$ cat src/rtl/bcd_down_timer.sv
// Packed-BCD down counter with IDLE/RUN/PAUSE/DONE control; BCD_DOWN_TIMER_AUTORELOAD_EN selects periodic auto-reload mode.
// Latency: every output is registered and reflects sampled inputs one clk edge later.
// Backpressure: none; tick is a count enable, and invalid loads are dropped with a load_err pulse.
module bcd_down_timer #(
    parameter int DIGITS = 4
) (
    input  logic                  clk,
    input  logic                  reset,
    input  logic                  load,
    input  logic [4*DIGITS-1:0]   load_value,
    input  logic                  start,
    input  logic                  stop,
    input  logic                  tick,
    output logic [4*DIGITS-1:0]   Q,
    output logic                  busy,
    output logic                  done,
    output logic                  expired,
    output logic                  load_err
);

    localparam int W = 4 * DIGITS;

    typedef enum logic [1:0] {
        ST_IDLE  = 2'd0,
        ST_RUN   = 2'd1,
        ST_PAUSE = 2'd2,
        ST_DONE  = 2'd3
    } state_t;

    state_t         r_state;
    state_t         w_state_nxt;
    logic [W-1:0]   r_q;
    logic [W-1:0]   w_q_nxt;
    logic           r_busy;
    logic           r_done;
    logic           w_done_nxt;
    logic           r_expired;
    logic           r_load_err;
    logic           w_load_err_nxt;
    logic           w_load_ok;
    logic           w_at_one;
    logic [W-1:0]   w_q_dec;
`ifdef BCD_DOWN_TIMER_AUTORELOAD_EN
    logic [W-1:0]   r_reload;
    logic [W-1:0]   w_reload_nxt;
`endif

    function automatic logic bcd_valid(input logic [W-1:0] v);
        logic ok;
        ok = 1'b1;
        for (int i = 0; i < DIGITS; i++) begin
            if (v[4*i +: 4] > 4'd9) begin
                ok = 1'b0;
            end
        end
        return ok;
    endfunction

    // Ripple borrow: zero digits become 9 until the first non-zero digit absorbs it.
    function automatic logic [W-1:0] bcd_dec(input logic [W-1:0] v);
        logic [W-1:0] r;
        logic         borrow;
        logic [3:0]   d;
        r      = v;
        borrow = (v != '0);
        for (int i = 0; i < DIGITS; i++) begin
            d = v[4*i +: 4];
            if (borrow) begin
                if (d == 4'd0) begin
                    d = 4'd9;
                end else begin
                    d      = d - 4'd1;
                    borrow = 1'b0;
                end
            end
            r[4*i +: 4] = d;
        end
        return r;
    endfunction

    assign w_load_ok = bcd_valid(load_value);
    assign w_at_one  = (r_q == W'(1));
    assign w_q_dec   = bcd_dec(r_q);

    always_comb begin
        w_state_nxt    = r_state;
        w_q_nxt        = r_q;
        w_done_nxt     = 1'b0;
        w_load_err_nxt = 1'b0;
`ifdef BCD_DOWN_TIMER_AUTORELOAD_EN
        w_reload_nxt   = r_reload;
`endif
        if (load) begin
            if (w_load_ok) begin
                w_q_nxt     = load_value;
                w_state_nxt = ST_IDLE;
`ifdef BCD_DOWN_TIMER_AUTORELOAD_EN
                w_reload_nxt = load_value;
`endif
            end else begin
                w_load_err_nxt = 1'b1;
            end
        end else if (stop) begin
            if (r_state == ST_RUN) begin
                w_state_nxt = ST_PAUSE;
            end
        end else if (start && (r_state == ST_IDLE || r_state == ST_PAUSE) && r_q != '0) begin
            w_state_nxt = ST_RUN;
        end else if (tick && r_state == ST_RUN) begin
            if (w_at_one) begin
                w_done_nxt = 1'b1;
`ifdef BCD_DOWN_TIMER_AUTORELOAD_EN
                w_q_nxt     = r_reload;
`else
                w_q_nxt     = '0;
                w_state_nxt = ST_DONE;
`endif
            end else begin
                w_q_nxt = w_q_dec;
            end
        end
    end

    always_ff @(posedge clk) begin
        if (reset) begin
            r_state    <= ST_IDLE;
            r_q        <= '0;
            r_busy     <= 1'b0;
            r_done     <= 1'b0;
            r_expired  <= 1'b0;
            r_load_err <= 1'b0;
`ifdef BCD_DOWN_TIMER_AUTORELOAD_EN
            r_reload   <= '0;
`endif
        end else begin
            r_state    <= w_state_nxt;
            r_q        <= w_q_nxt;
            r_busy     <= (w_state_nxt == ST_RUN);
            r_done     <= w_done_nxt;
            r_expired  <= (w_state_nxt == ST_DONE);
            r_load_err <= w_load_err_nxt;
`ifdef BCD_DOWN_TIMER_AUTORELOAD_EN
            r_reload   <= w_reload_nxt;
`endif
        end
    end

    assign Q        = r_q;
    assign busy     = r_busy;
    assign done     = r_done;
    assign expired  = r_expired;
    assign load_err = r_load_err;

endmodule

$ cat config.mk
export PLATFORM = asap7
export DESIGN_NAME = bcd_down_timer
export DESIGN_NICKNAME = d
export VERILOG_FILES = /design/src/rtl/bcd_down_timer.sv
export SDC_FILE = /design/constraint.sdc
export NUM_CORES = 1
export LEC_CHECK = 0
export ABC_AREA = 1
export BUFFER_PORTS_ARGS = -buffer_cell BUFx3_ASAP7_75t_R
export CORE_MARGIN = 1
export CORE_UTILIZATION = 55
export CORNER = TC
export CTS_CLUSTER_DIAMETER = 30
export DETAILED_ROUTE_END_ITERATION = 7
export GPL_TIMING_DRIVEN = 0
export PLACE_DENSITY = 0.81
export SLEW_MARGIN = 0
export SYNTH_ARGS = -nofsm -noshare
export SYNTH_HDL_FRONTEND = slang
export SYNTH_SLANG_ARGS = --single-unit
$ cat constraint.sdc
# times in ps, capacitances in fF
create_clock -name clk -period 330 [get_ports clk]
set_input_delay 33 -clock clk [delete_from_list [all_inputs] [get_ports clk]]
set_output_delay 33 -clock clk [all_outputs]
set_load 10 [all_outputs]
* After elaboration in Yosys (flattened, before gate mapping)
Index checks and enable logic that the tools add are counted.
Widths: inputs -> output; s select.
** Word-level totals
- Register bits after elaboration :: 22
- Output and inout bits :: 20
- Word-level logic and storage cells :: 81
** Operators by class
- Add/subtract/negate cells :: 4
- $lt $le $gt $ge :: 4
- Equal/unequal tests :: 8
- Mux-type cells :: 33
- Bitwise gates (word level) :: 2
- Reduce and logical (&&, ||, !) cells :: 21
** Operators with widths (count)
- $mux 16 :: 6
- $mux 4 :: 8
- $reduce_and 5->1 :: 4
- $eq 16x1->1 const B :: 1
- $gt 4x4->1 const B :: 4
- $logic_not 4->1 :: 4
- $reduce_bool 16->1 :: 1
- $sub 4x1->4 const B :: 4
- $mux 2 :: 7
- $mux 1 :: 12
- $reduce_bool 3->1 :: 4
- $reduce_or 5->1 :: 1
- $eq 2x1->1 const B :: 2
- $eq 2x2->1 const B :: 2
- $ne 2x2->1 const B :: 2
- $logic_and 1x1->1 :: 3
- $logic_not 2->1 :: 1
- $ne 2x1->1 const B :: 1
- $not 1->1 :: 2
- $reduce_bool 2->1 :: 1
- $reduce_or 2->1 :: 1
- $logic_or 1x1->1 :: 1

* Longest topological paths before layout
Gate-level depths: netlist (run 1).
- Depth after elaboration :: 11
- Gate-level depth with buffers :: 9
- Gate-level depth less buffers :: 9

* Worst setup path after synthesis (run 1)
No wires, ideal clock.
- Kind :: flip-flop to flip-flop
- Start :: reg r_q[1], in the netlist Q[1]
- End :: reg r_q[10], in the netlist Q[10]
- Arrival time :: 290.8 ps
- Path slack :: 31.1 ps
- Cell stages (with the launch flop) :: 9
- Buffers on the path :: 0
- Cells stage by stage :: DFFHQNx1 -> INVx1 -> NOR2x1 -> NAND2x1 -> NOR2x1 -> AOI21x1 -> AOI21x1 -> NAND2x1 -> AOI21x1
** Between the ends
- Cells in the longest elaborated chain, start to end :: 6
** Ends and longest elaborated chain
- start, declared :: RTL line 32 : logic [W-1:0] r_q;
- start signal, assigned :: RTL line 137 : r_q <= w_q_nxt;
- $eq 16x1->1 / $logic_not 4->1 (equally long branches) :: RTL line 82, 69
- $mux 16 / $mux 1 (equally long branches) :: RTL line 110, 69
- $mux 16 / $mux 1 (equally long branches) :: RTL line 109, 68
- $mux 16 / $mux 1 (equally long branches) :: RTL line 107, 68
- $mux 16 / $reduce_bool 3->1 (equally long branches)
- $mux 16 / $reduce_and 5->1 (equally long branches)
Several ways; a longest one is shown, not always the timed one. The select of a mux whose other input is x is not followed.
A chain may end at the register's enable or synchronous reset.

* Worst setup path in the final report (run 1)
- Start :: reg r_q[8], in the netlist Q[8]
- End :: reg r_q[0], in the netlist Q[0]
** Between the ends
- Cells in the longest elaborated chain, start to end :: 6
** Ends and longest elaborated chain
- $eq 16x1->1 :: RTL line 82 : assign w_at_one = (r_q == W'(1));
- $mux 16 :: RTL line 110 : if (w_at_one) begin
- $mux 16 :: RTL line 109 : end else if (tick && r_state == ST_RUN) begin
- $mux 16 :: RTL line 107 : end else if (start && (r_state == ST_IDLE || r_state == ST_PAUSE) && r_q != '0) begin
- $mux 16 :: RTL line 103 : end else if (stop) begin
- $mux 16 :: RTL line 93 : if (load) begin
Several ways; a longest one is shown, not always the timed one. The select of a mux whose other input is x is not followed.

==> results by group, run 1 <==
Status
  – Status: finished clean

Power and ir drop
  – Lkg Pwr: 27.5 nW
  – VDD IR max: 1.45 mV
  – Pwr dens: 7330 nW/µm²
  – Power Total: 0.221 mW

Routing
  – M2 wire length: 171 µm
  – M4 wire len: 42 µm
  – M3 Routed Length: 224 µm
  – Final ANT Viol Nets: 0
  – DR top layer: M5
  – DRC Markers: 0
  – Pre-antenna DRT Iters: 2
  – WL final: 465 µm
  – Via count: 1916
  – Routed len/inst: 1.49 µm
  – DRT iter0 DRCs: 20
  – Vias/cell: 6.14

Yosys
  – Synth Instances: 221
  – Syn Area/Cell: 0.113 µm²
  – Yosys warns: 1
  – Synthesized net count: 243
  – Post-Syn Area: 25.0 µm²
  – Synth Register Bits: 22
  – Seq/Total Area, Yosys: 0.257
  – Unique masters post-synth: 23

Timing
  – Period utilization: 0.910
  – Setup tns final: 0 ps
  – Fmax: 3330 MHz
  – RSZ-0062 raised after global routing: no
  – Clk_skew: 4.65 ps
  – Min Hold Slack: 8.64 ps
  – Final Critical Period: 300 ps
  – Final Hold Viols: 0
  – Worst-margin pin slew: 93.1 ps
  – Worst slew margin: 0.709
  – Final setup vio count: 0
  – Slew Viols, Final: 0

Global routing
  – Total gr overflow: 0
  – First-pass GRT wire length: 775 µm
  – Gr usage total: 0.0786
  – Largest net degree at the start of global routing: 13
  – Vias in the first global route: 1835

Floorplanning
  – Chip height: 8.74 µm
  – Total die area: 76.4 µm²
  – Die X-Extent: 8.74 µm
  – Row cnt: 24
  – Initial cell density of the core: 0.576
  – CORE AREA: 43.4 µm²
  – # IOs: 42

Clocking
  – Postcts setup bufs: 0
  – Cts bufs inserted: 3
  – Clock Sinks: 22
  – Post-CTS resize count: 0
  – Root buf cell: BUFx2
  – CTS H-tree lvls: 1
  – Hold Buf Count CTS: 0
  – Clock slew at reported path FFs: 38 ps
  – Worst-skew pair later-pin latency: 50 ps
  – CTS tree: done
  – CTS max path bufs: 2

Run
  – Maxcap violations: 0

Finish
  – Diodes inserted: 0
  – Nets@finish: 287
  – Cell Count, Final, Fillers Out: 312
  – Share of layout cells above drive strength 1: 0.314
  – Commonest non-fill, non-tap cell in the layout: BUFx3
  – Most frequent cells in the layout: 40 x BUFx3, 32 x INVx1, 26 x NOR2x1
  – Final Instance Area: 30.1 µm²
  – Footprint of the multi-input gates: 16.1 µm²
  – Fillers: 272
  – Reg area: 6.42 µm²
  – Layout area overhead: 20.6%

Worst setup path
  – Top delay family on crit path: compound AO/OA/AOI/OAI gates
  – Crit path required time: 366 ps
  – Crit-path max cell delay: 78 ps
  – CP Class: reg2reg
  – CP max FO: 10
  – Crit-path cells: NAND2x2 > NOR2x2 > NAND2x1 > OAI21x1 > OAI21x1 > BUFx6f > OAI21x1 > AOI21x1
  – Most frequent CP cell: OAI21x1
  – Critical path arrival: 336 ps
  – Slowest cell on crit path: DFFHQNx1
  – Element type at the critical path end: flop
  – Startpoint Class: flop
  – Crit path buffers/inverters: 1

Place
  – Dpl cells: 308
  – RD Place Congestion: 0.487
  – Placed Area: 29.8 µm²
  – Buffers on Ports: 39
  – Detailed placement HPWL: 379 µm

Hold path
  – Hold Crit Class: in2reg
[per-layer routing]
layer	up-vias	GRT usage
M4	29	0.0220
M2	988	0.165
M1	796	-
M7	-	0
M6	0	0
M5	0	0.0354
M3	103	0.160
[report_power, final]
group	switching [mW]	internal (mW)
Clock	0.0255	0.0149
Combinational	0.0573	0.0349
Sequential	0.00430	0.0839
[kinds of logic (layout without fill, tap and decap cells)]
logic type	count (synthesis)	in the layout	synth area share
AOI/OAI and AO/OA	72	72	0.316
xor gates and xnor gates	4	4	0.0257
buffers and inverters	45	88	0.0975
DFF	22	22	0.257
and+or+nand+nor	78	78	0.304
[path summary, 6_finish.rpt]
path,from,end,slack (ps),depth (start not counted)
max reg2reg,Q[8],Q[0],30,8
min reg2reg,Q[2],Q[2],56,1
min,reset,Q[8],9,3
max,Q[8],Q[0],30,8
[Yosys cell counts]
cell type  instances  area, µm²
XOR2x2             3      0.481
AOI21x1           17       1.98
NOR2x1            26       2.27
XNOR2x2            1      0.160
OAI21x1           25       2.92
BUFx4f             1      0.117
NAND2x2            1      0.146
AND2x2            12       1.05
DFFHQNx1          22       6.42
AO21x1            20       1.75
NAND2x1           22       1.92
INVx2              4      0.233
BUFx2              5      0.365
OA21x2             4      0.408
INVx1             32       1.40
AO22x1             2      0.262
AND3x1             7      0.612
OA22x2             4      0.583
NAND3x1            8       1.28
NOR2x2             2      0.292
BUFx3              1     0.0875
INVx4              1     0.0875
BUFx6f             1      0.146
[cell type report]
cell class              count  share of cell area
plain buffers               8              0.0237
clock buffers               4              0.0111
inverters                  37              0.0571
multi-input cells         154               0.535
flip-flops and latches     22               0.213
well taps                  48              0.0465
repair buffers             39               0.113
[through the flow]
stage,worst slack (ps),util
2_1_floorplan,31.1,-
3_3_place_gp,35.6,0.686
3_5_place_dp,31.1,0.686
4_1_cts,27.0,0.694
5_1_grt,17.7,0.694
6_report,29.6,0.694
[tightest hold or removal path: cells and delay by family]
kind	cells	cell delay, ps
buffers and inverters	1	20
AOI/OAI and AO/OA	1	17
and+or+nand+nor	1	8
[sequential cells by signal, indices dropped and copies added (netlist names)]
| register | cells |
|---|---|
| Q | 16 |
| busy | 1 |
| done | 1 |
| expired | 1 |
| load_err | 1 |
| r_state | 2 |
(Power assumes the default switching activity.)
==> inputs of run 2 (changes only) <==
Settings changed: CORE_UTILIZATION 55 to 50, PLACE_DENSITY 0.81 to 0.75.
==> run 2 against run 1 <==
  * Non-clock buffer count is the same
  * Die area up 7.7%
  * Critical path type unchanged
  * Routed wire length increased by 1.5%
  * Utilization shrank 5.7 points
  * Design area grew 0.19%
  * Critical path depth is the same
  * Combinational power about the same
==> results by group, run 2 (synthesis results as in run 1) <==
Status
  – Status: finished clean (unchanged)

Timing
  – Post-route setup slack: 30.7 ps (was 29.6 ps)
  – Final setup vio count: 0 (unchanged)
  – Clk_skew: 5.69 ps (was 4.65 ps)
  – Setup tns final: 0 ps (unchanged)
  – Final Critical Period: 299 ps (was 300 ps)
  – Worst-margin pin slew: 93.8 ps (was 93.1 ps)
  – Final Hold Viols: 0 (unchanged)
  – Fmax: 3340 MHz (was 3330 MHz)
  – Period utilization: 0.907 (was 0.910)
  – Slew Viols, Final: 0 (unchanged)
  – Worst slew margin: 0.707 (was 0.709)
  – RSZ-0062 raised after global routing: no (unchanged)

Routing
  – DRC Markers: 0 (unchanged)
  – M3 Routed Length: 227 µm (was 224 µm)
  – WL final: 472 µm (was 465 µm)
  – DRT iter0 DRCs: 15 (was 20)
  – Pre-antenna DRT Iters: 3 (was 2)
  – Vias/cell: 6.02 (was 6.14)
  – M4 wire len: 31 µm (was 42 µm)
  – Routed len/inst: 1.50 µm (was 1.49 µm)
  – Via count: 1891 (was 1916)
  – M2 wire length: 188 µm (was 171 µm)
  – Final ANT Viol Nets: 0 (unchanged)

Power and ir drop
  – Lkg Pwr: 27.5 nW (unchanged)
  – Logic gate share of total power: 0.418 (about the same)
  – Internal power: 0.134 mW (about the same)
  – VDD IR max: 1.65 mV (was 1.45 mV)
  – Pwr dens: 7320 nW/µm² (was 7330 nW/µm²)
  – Psw: 0.0871 mW (about the same)
  – Net Sw Frac: 0.394 (about the same)
  – Clk pwr share: 0.183 (about the same)
  – Reg power frac: 0.399 (about the same)

Clocking
  – Hold Buf Count CTS: 0 (unchanged)
  – Root buf cell: BUFx2 (unchanged)
  – CTS max path bufs: 2 (unchanged)
  – Worst-skew pair later-pin latency: 50 ps (about the same)
  – Clock slew at reported path FFs: 42 ps (was 38 ps)
  – Clock Sinks: 22 (unchanged)
  – Post-CTS resize count: 0 (unchanged)
  – CTS tree: done (unchanged)
  – Cts bufs inserted: 3 (unchanged)
  – CTS H-tree lvls: 1 (unchanged)
  – Postcts setup bufs: 0 (unchanged)

Worst setup path
  – Startpoint Class: flop (unchanged)
  – Top delay family on crit path: simple AND/OR/NAND/NOR gates (was compound AO/OA/AOI/OAI gates)
  – Critical path arrival: 333 ps (was 336 ps)
  – Crit-path max cell delay: 85 ps (was 78 ps)
  – CP Class: reg2reg (unchanged)
  – Slowest cell on crit path: DFFHQNx1 (unchanged)
  – Crit path required time: 364 ps (was 366 ps)
  – CP max FO: 10 (unchanged)
  – Crit path buffers/inverters: 1 (unchanged)
  – Element type at the critical path end: flop (unchanged)
  – R2R setup slack: 31 ps (was 30 ps)
  – Crit-path cells: NAND2x1 > NOR2x1 > AND2x2 > AND2x2 > OAI21x1 > BUFx4f > OAI21x1 > AOI21x1 (was NAND2x2 > NOR2x2 > NAND2x1 > OAI21x1 > OAI21x1 > BUFx6f > OAI21x1 > AOI21x1)

Global routing
  – Largest net degree at the start of global routing: 13 (unchanged)
  – First-pass GRT wire length: 798 µm (was 775 µm)
  – Gr usage total: 0.0780 (was 0.0786)
  – Vias in the first global route: 1855 (was 1835)
  – Total gr overflow: 0 (unchanged)

Finish
  – Commonest non-fill, non-tap cell in the layout: BUFx3 (unchanged)
  – Share of layout cells above drive strength 1: 0.314 (unchanged)
  – Fillers: 308 (was 272)
  – Diodes inserted: 0 (unchanged)
  – Layout area overhead: 20.8% (was 20.6%)
  – Nets@finish: 287 (unchanged)
  – Number of flip-flops in the largest register: 16 (unchanged)
  – Final core occ: 0.637 (was 0.694)
  – Most frequent cells in the layout: 40 x BUFx3, 32 x INVx1, 26 x NOR2x1 (unchanged)

Run
  – Maxcap violations: 0 (unchanged)

Floorplanning
  – Initial cell density of the core: 0.527 (was 0.576)
  – Chip height: 9.07 µm (was 8.74 µm)
  – Die X-Extent: 9.07 µm (was 8.74 µm)
  – Row cnt: 25 (was 24)
  – Total die area: 82.2 µm² (was 76.4 µm²)
  – CORE AREA: 47.4 µm² (was 43.4 µm²)
  – # IOs: 42 (unchanged)

Hold path
  – Hold Crit Class: in2reg (unchanged)

Place
  – Buffers on Ports: 39 (unchanged)
  – Detailed placement HPWL: 383 µm (was 379 µm)
  – RD Place Congestion: 0.514 (was 0.487)
  – Place WS: 34.3 ps (was 31.1 ps)
## run 2: path summary, 6_finish.rpt
| check | cells after the start | startpoint | endpoint |
|---|---|---|---|
| worst min register to register | 1 | Q[2] | Q[2] |
| worst max register to register | 8 | Q[0] | Q[15] |
| worst min-delay path | 3 | reset | Q[11] |
| worst max-delay path | 8 | Q[0] | Q[15] |
## run 2: power groups by stage
stage	logic, mW	clock network (mW)	registers (mW)
final	0.0923	0.0404	0.0882
after global routing	0.0966	0.0429	0.0885
after CTS	0.0927	0.0406	0.0882
after detailed placement	0.0924	0	0.0919
after global placement	0.0921	0	0.0918
after floorplan	0.0754	0	0.0915
## run 2: cell type report
| cell class | count | area, µm² | area share |
|---|---|---|---|
| flip-flops and latches | 22 | 6.42 | 0.213 |
| inverters | 37 | 1.72 | 0.0570 |
| repair buffers | 39 | 3.41 | 0.113 |
| plain buffers | 8 | 0.714 | 0.0237 |
| clock buffers | 4 | 0.335 | 0.0111 |
| well taps | 50 | 1.46 | 0.0483 |
| multi-input cells | 154 | 16.1 | 0.534 |
## run 2: metrics by stage
step	area, µm²	hold WS [ps]	power, mW	instances
after floorplan	25.0	55.5	0.167	221
after global placement	29.8	56.9	0.184	310
after detailed placement	29.8	57.5	0.184	310
after CTS	30.2	8.31	0.222	314
after global routing	30.2	8.32	0.228	314
final	30.2	9.03	0.221	314
## run 2: worst reg2reg max path, stage by stage, from the launching register on
cell	delay [ps]
DFFHQNx1	85
NAND2x1	38
NOR2x1	29
AND2x2	30
AND2x2	22
OAI21x1	16
BUFx4f	33
OAI21x1	16
AOI21x1	14
## run 2: per-layer routing
metal / track usage / vias to the layer above / part of all wire
M7: 0 / - / 0
M6: 0 / 0 / 0
M5: 0.0292 / 0 / 0.051
M4: 0.0176 / 29 / 0.066
M3: 0.158 / 87 / 0.48
M2: 0.173 / 979 / 0.40
M1: - / 796 / -
==> inputs of run 3 (changes only) <==
Settings changed: CTS_BUF_LIST set to BUFx8_ASAP7_75t_R BUFx16f_ASAP7_75t_R.
==> run 3 against run 2 <==
  * Register-to-register slack improved by 8 ps
  * Critical path depth unchanged
  * Fmax increased by 2.9%
  * Clock skew decreased by 3.5 ps
  * Non-clock buffer count unchanged
  * Utilization increased by 0.77 points
  * Design area increased by 1.2%
  * Sequential power increased by 1%
==> results by group, run 3 (synthesis results as in run 1) <==
Status
  – Status: finished clean (unchanged)

Hold path
  – Hold Crit Class: in2reg (unchanged)

Timing
  – Period utilization: 0.881 (was 0.907)
  – Post-route setup slack: 39.1 ps (was 30.7 ps)
  – Setup tns final: 0 ps (unchanged)
  – Worst-margin pin slew: 93.5 ps (was 93.8 ps)
  – Final setup vio count: 0 (unchanged)
  – Worst slew margin: 0.708 (was 0.707)
  – Final Hold Viols: 0 (unchanged)
  – RSZ-0062 raised after global routing: no (unchanged)
  – Fmax: 3440 MHz (was 3340 MHz)
  – Slew Viols, Final: 0 (unchanged)
  – Final Critical Period: 291 ps (was 299 ps)
  – Clk_skew: 2.17 ps (was 5.69 ps)

Routing
  – Final ANT Viol Nets: 0 (unchanged)
  – Via count: 1899 (was 1891)
  – Vias/cell: 6.05 (was 6.02)
  – DRT iter0 DRCs: 16 (was 15)
  – Routed len/inst: 1.52 µm (was 1.50 µm)
  – WL final: 478 µm (was 472 µm)
  – Pre-antenna DRT Iters: 3 (unchanged)
  – DRC Markers: 0 (unchanged)

Worst setup path
  – R2R setup slack: 39 ps (was 31 ps)
  – Startpoint Class: flop (unchanged)
  – Slowest cell on crit path: DFFHQNx1 (unchanged)
  – Critical path arrival: 322 ps (was 333 ps)
  – Crit path required time: 361 ps (was 364 ps)
  – Crit-path max cell delay: 78 ps (was 85 ps)
  – CP Class: reg2reg (unchanged)
  – CP max FO: 10 (unchanged)
  – Crit-path cells: NAND2x1 > NOR2x1 > AND2x2 > AND2x2 > OAI21x1 > BUFx4f > OAI21x1 > AOI21x1 (unchanged)
  – Element type at the critical path end: flop (unchanged)
  – Crit path buffers/inverters: 1 (unchanged)
  – Top delay family on crit path: simple AND/OR/NAND/NOR gates (unchanged)

Floorplanning
  – Die X-Extent: 9.07 µm (unchanged)
  – # IOs: 42 (unchanged)
  – Row cnt: 25 (unchanged)
  – Initial cell density of the core: 0.527 (unchanged)
  – Chip height: 9.07 µm (unchanged)
  – Total die area: 82.2 µm² (unchanged)
  – CORE AREA: 47.4 µm² (unchanged)

Finish
  – Most frequent cells in the layout: 40 x BUFx3, 32 x INVx1, 26 x NOR2x1 (unchanged)
  – Diodes inserted: 0 (unchanged)
  – Commonest non-fill, non-tap cell in the layout: BUFx3 (unchanged)
  – Share of layout cells above drive strength 1: 0.314 (unchanged)
  – Final core occ: 0.645 (was 0.637)
  – Number of flip-flops in the largest register: 16 (unchanged)
  – Nets@finish: 287 (unchanged)
  – Layout area overhead: 22.3% (was 20.8%)
  – Cell Count, Final, Fillers Out: 314 (unchanged)
  – Fillers: 305 (was 308)

Global routing
  – First-pass GRT wire length: 801 µm (was 798 µm)
  – Gr usage total: 0.0784 (was 0.0780)
  – Total gr overflow: 0 (unchanged)
  – Vias in the first global route: 1858 (was 1855)
  – Largest net degree at the start of global routing: 13 (unchanged)

Clocking
  – Clock Sinks: 22 (unchanged)
  – Worst-skew pair later-pin latency: 46 ps (was 50 ps)
  – CTS H-tree lvls: 1 (unchanged)
  – Hold Buf Count CTS: 0 (unchanged)
  – Root buf cell: BUFx8 (was BUFx2)
  – Postcts setup bufs: 0 (unchanged)
  – Post-CTS resize count: 0 (unchanged)
  – CTS tree: done (unchanged)
  – Clock slew at reported path FFs: 17 ps (was 42 ps)
  – Cts bufs inserted: 3 (unchanged)
  – CTS max path bufs: 2 (unchanged)

Place
  – Detailed placement HPWL: 383 µm (unchanged)
  – Buffers on Ports: 39 (unchanged)
  – Place WS: 34.3 ps (unchanged)
  – RD Place Congestion: 0.514 (unchanged)
  – Dpl cells: 310 (unchanged)

Power and ir drop
  – Pwr dens: 8160 nW/µm² (was 7320 nW/µm²)
  – Power Total: 0.249 mW (was 0.221 mW)
  – Lkg Pwr: 28.1 nW (was 27.5 nW)
  – VDD IR max: 1.96 mV (was 1.65 mV)

Run
  – Maxcap violations: 0 (unchanged)
-- run 3: cell count changes in the layout (fill, tap and decap cells not counted) --
cell / previous run / this run
BUFx4f: 2 / 1
BUFx2: 8 / 5
BUFx8: 0 / 4
-- run 3: worst reg2reg max path, stage delays in order, from the launching register on --
cell and delay, ps:
DFFHQNx1 78, NAND2x1 38, NOR2x1 29, AND2x2 30, AND2x2 22, OAI21x1 16
BUFx4f 34, OAI21x1 15, AOI21x1 14
-- run 3: path summary, 6_finish.rpt --
kind	start	end	depth (start not counted)
worst max-delay path	Q[0]	Q[15]	8
worst min-delay path	reset	Q[11]	3
worst max register to register	Q[0]	Q[15]	8
worst min register to register	Q[2]	Q[2]	1
-- run 3: metrics by stage --
stage          instance area, µm²  hold WS (ps)
4_1_cts                      30.5          19.0
5_1_grt                      30.5          20.2
2_1_floorplan                25.0          55.5
3_5_place_dp                 29.8          57.5
3_3_place_gp                 29.8          56.9
6_report                     30.5          18.9
-- run 3: area by class of cell --
type / count / area (µm²) / share of cell area
Sequential cell: 22 / 6.42 / 0.210
Multi-Input combinational cell: 154 / 16.1 / 0.528
Inverter: 37 / 1.72 / 0.0563
Tap cell: 50 / 1.46 / 0.0477
Buffer: 8 / 0.714 / 0.0234
Clock buffer: 4 / 0.700 / 0.0229
Timing Repair Buffer: 39 / 3.41 / 0.112
-- run 3: power breakdown --
part / leakage (nW) / switching [mW] / internal [mW]
Clock: 0.955 / 0.0264 / 0.0411
Combinational: 22.3 / 0.0576 / 0.0349
Sequential: 4.86 / 0.00422 / 0.0849
-- run 3: metal layers --
layer	vias to the layer above	GRT usage	routed length [µm]
M4	31	0.0176	27
M3	79	0.158	229
M2	993	0.175	196
M6	0	0	0
M5	0	0.0292	24
M1	796	-	-
M7	-	0	0
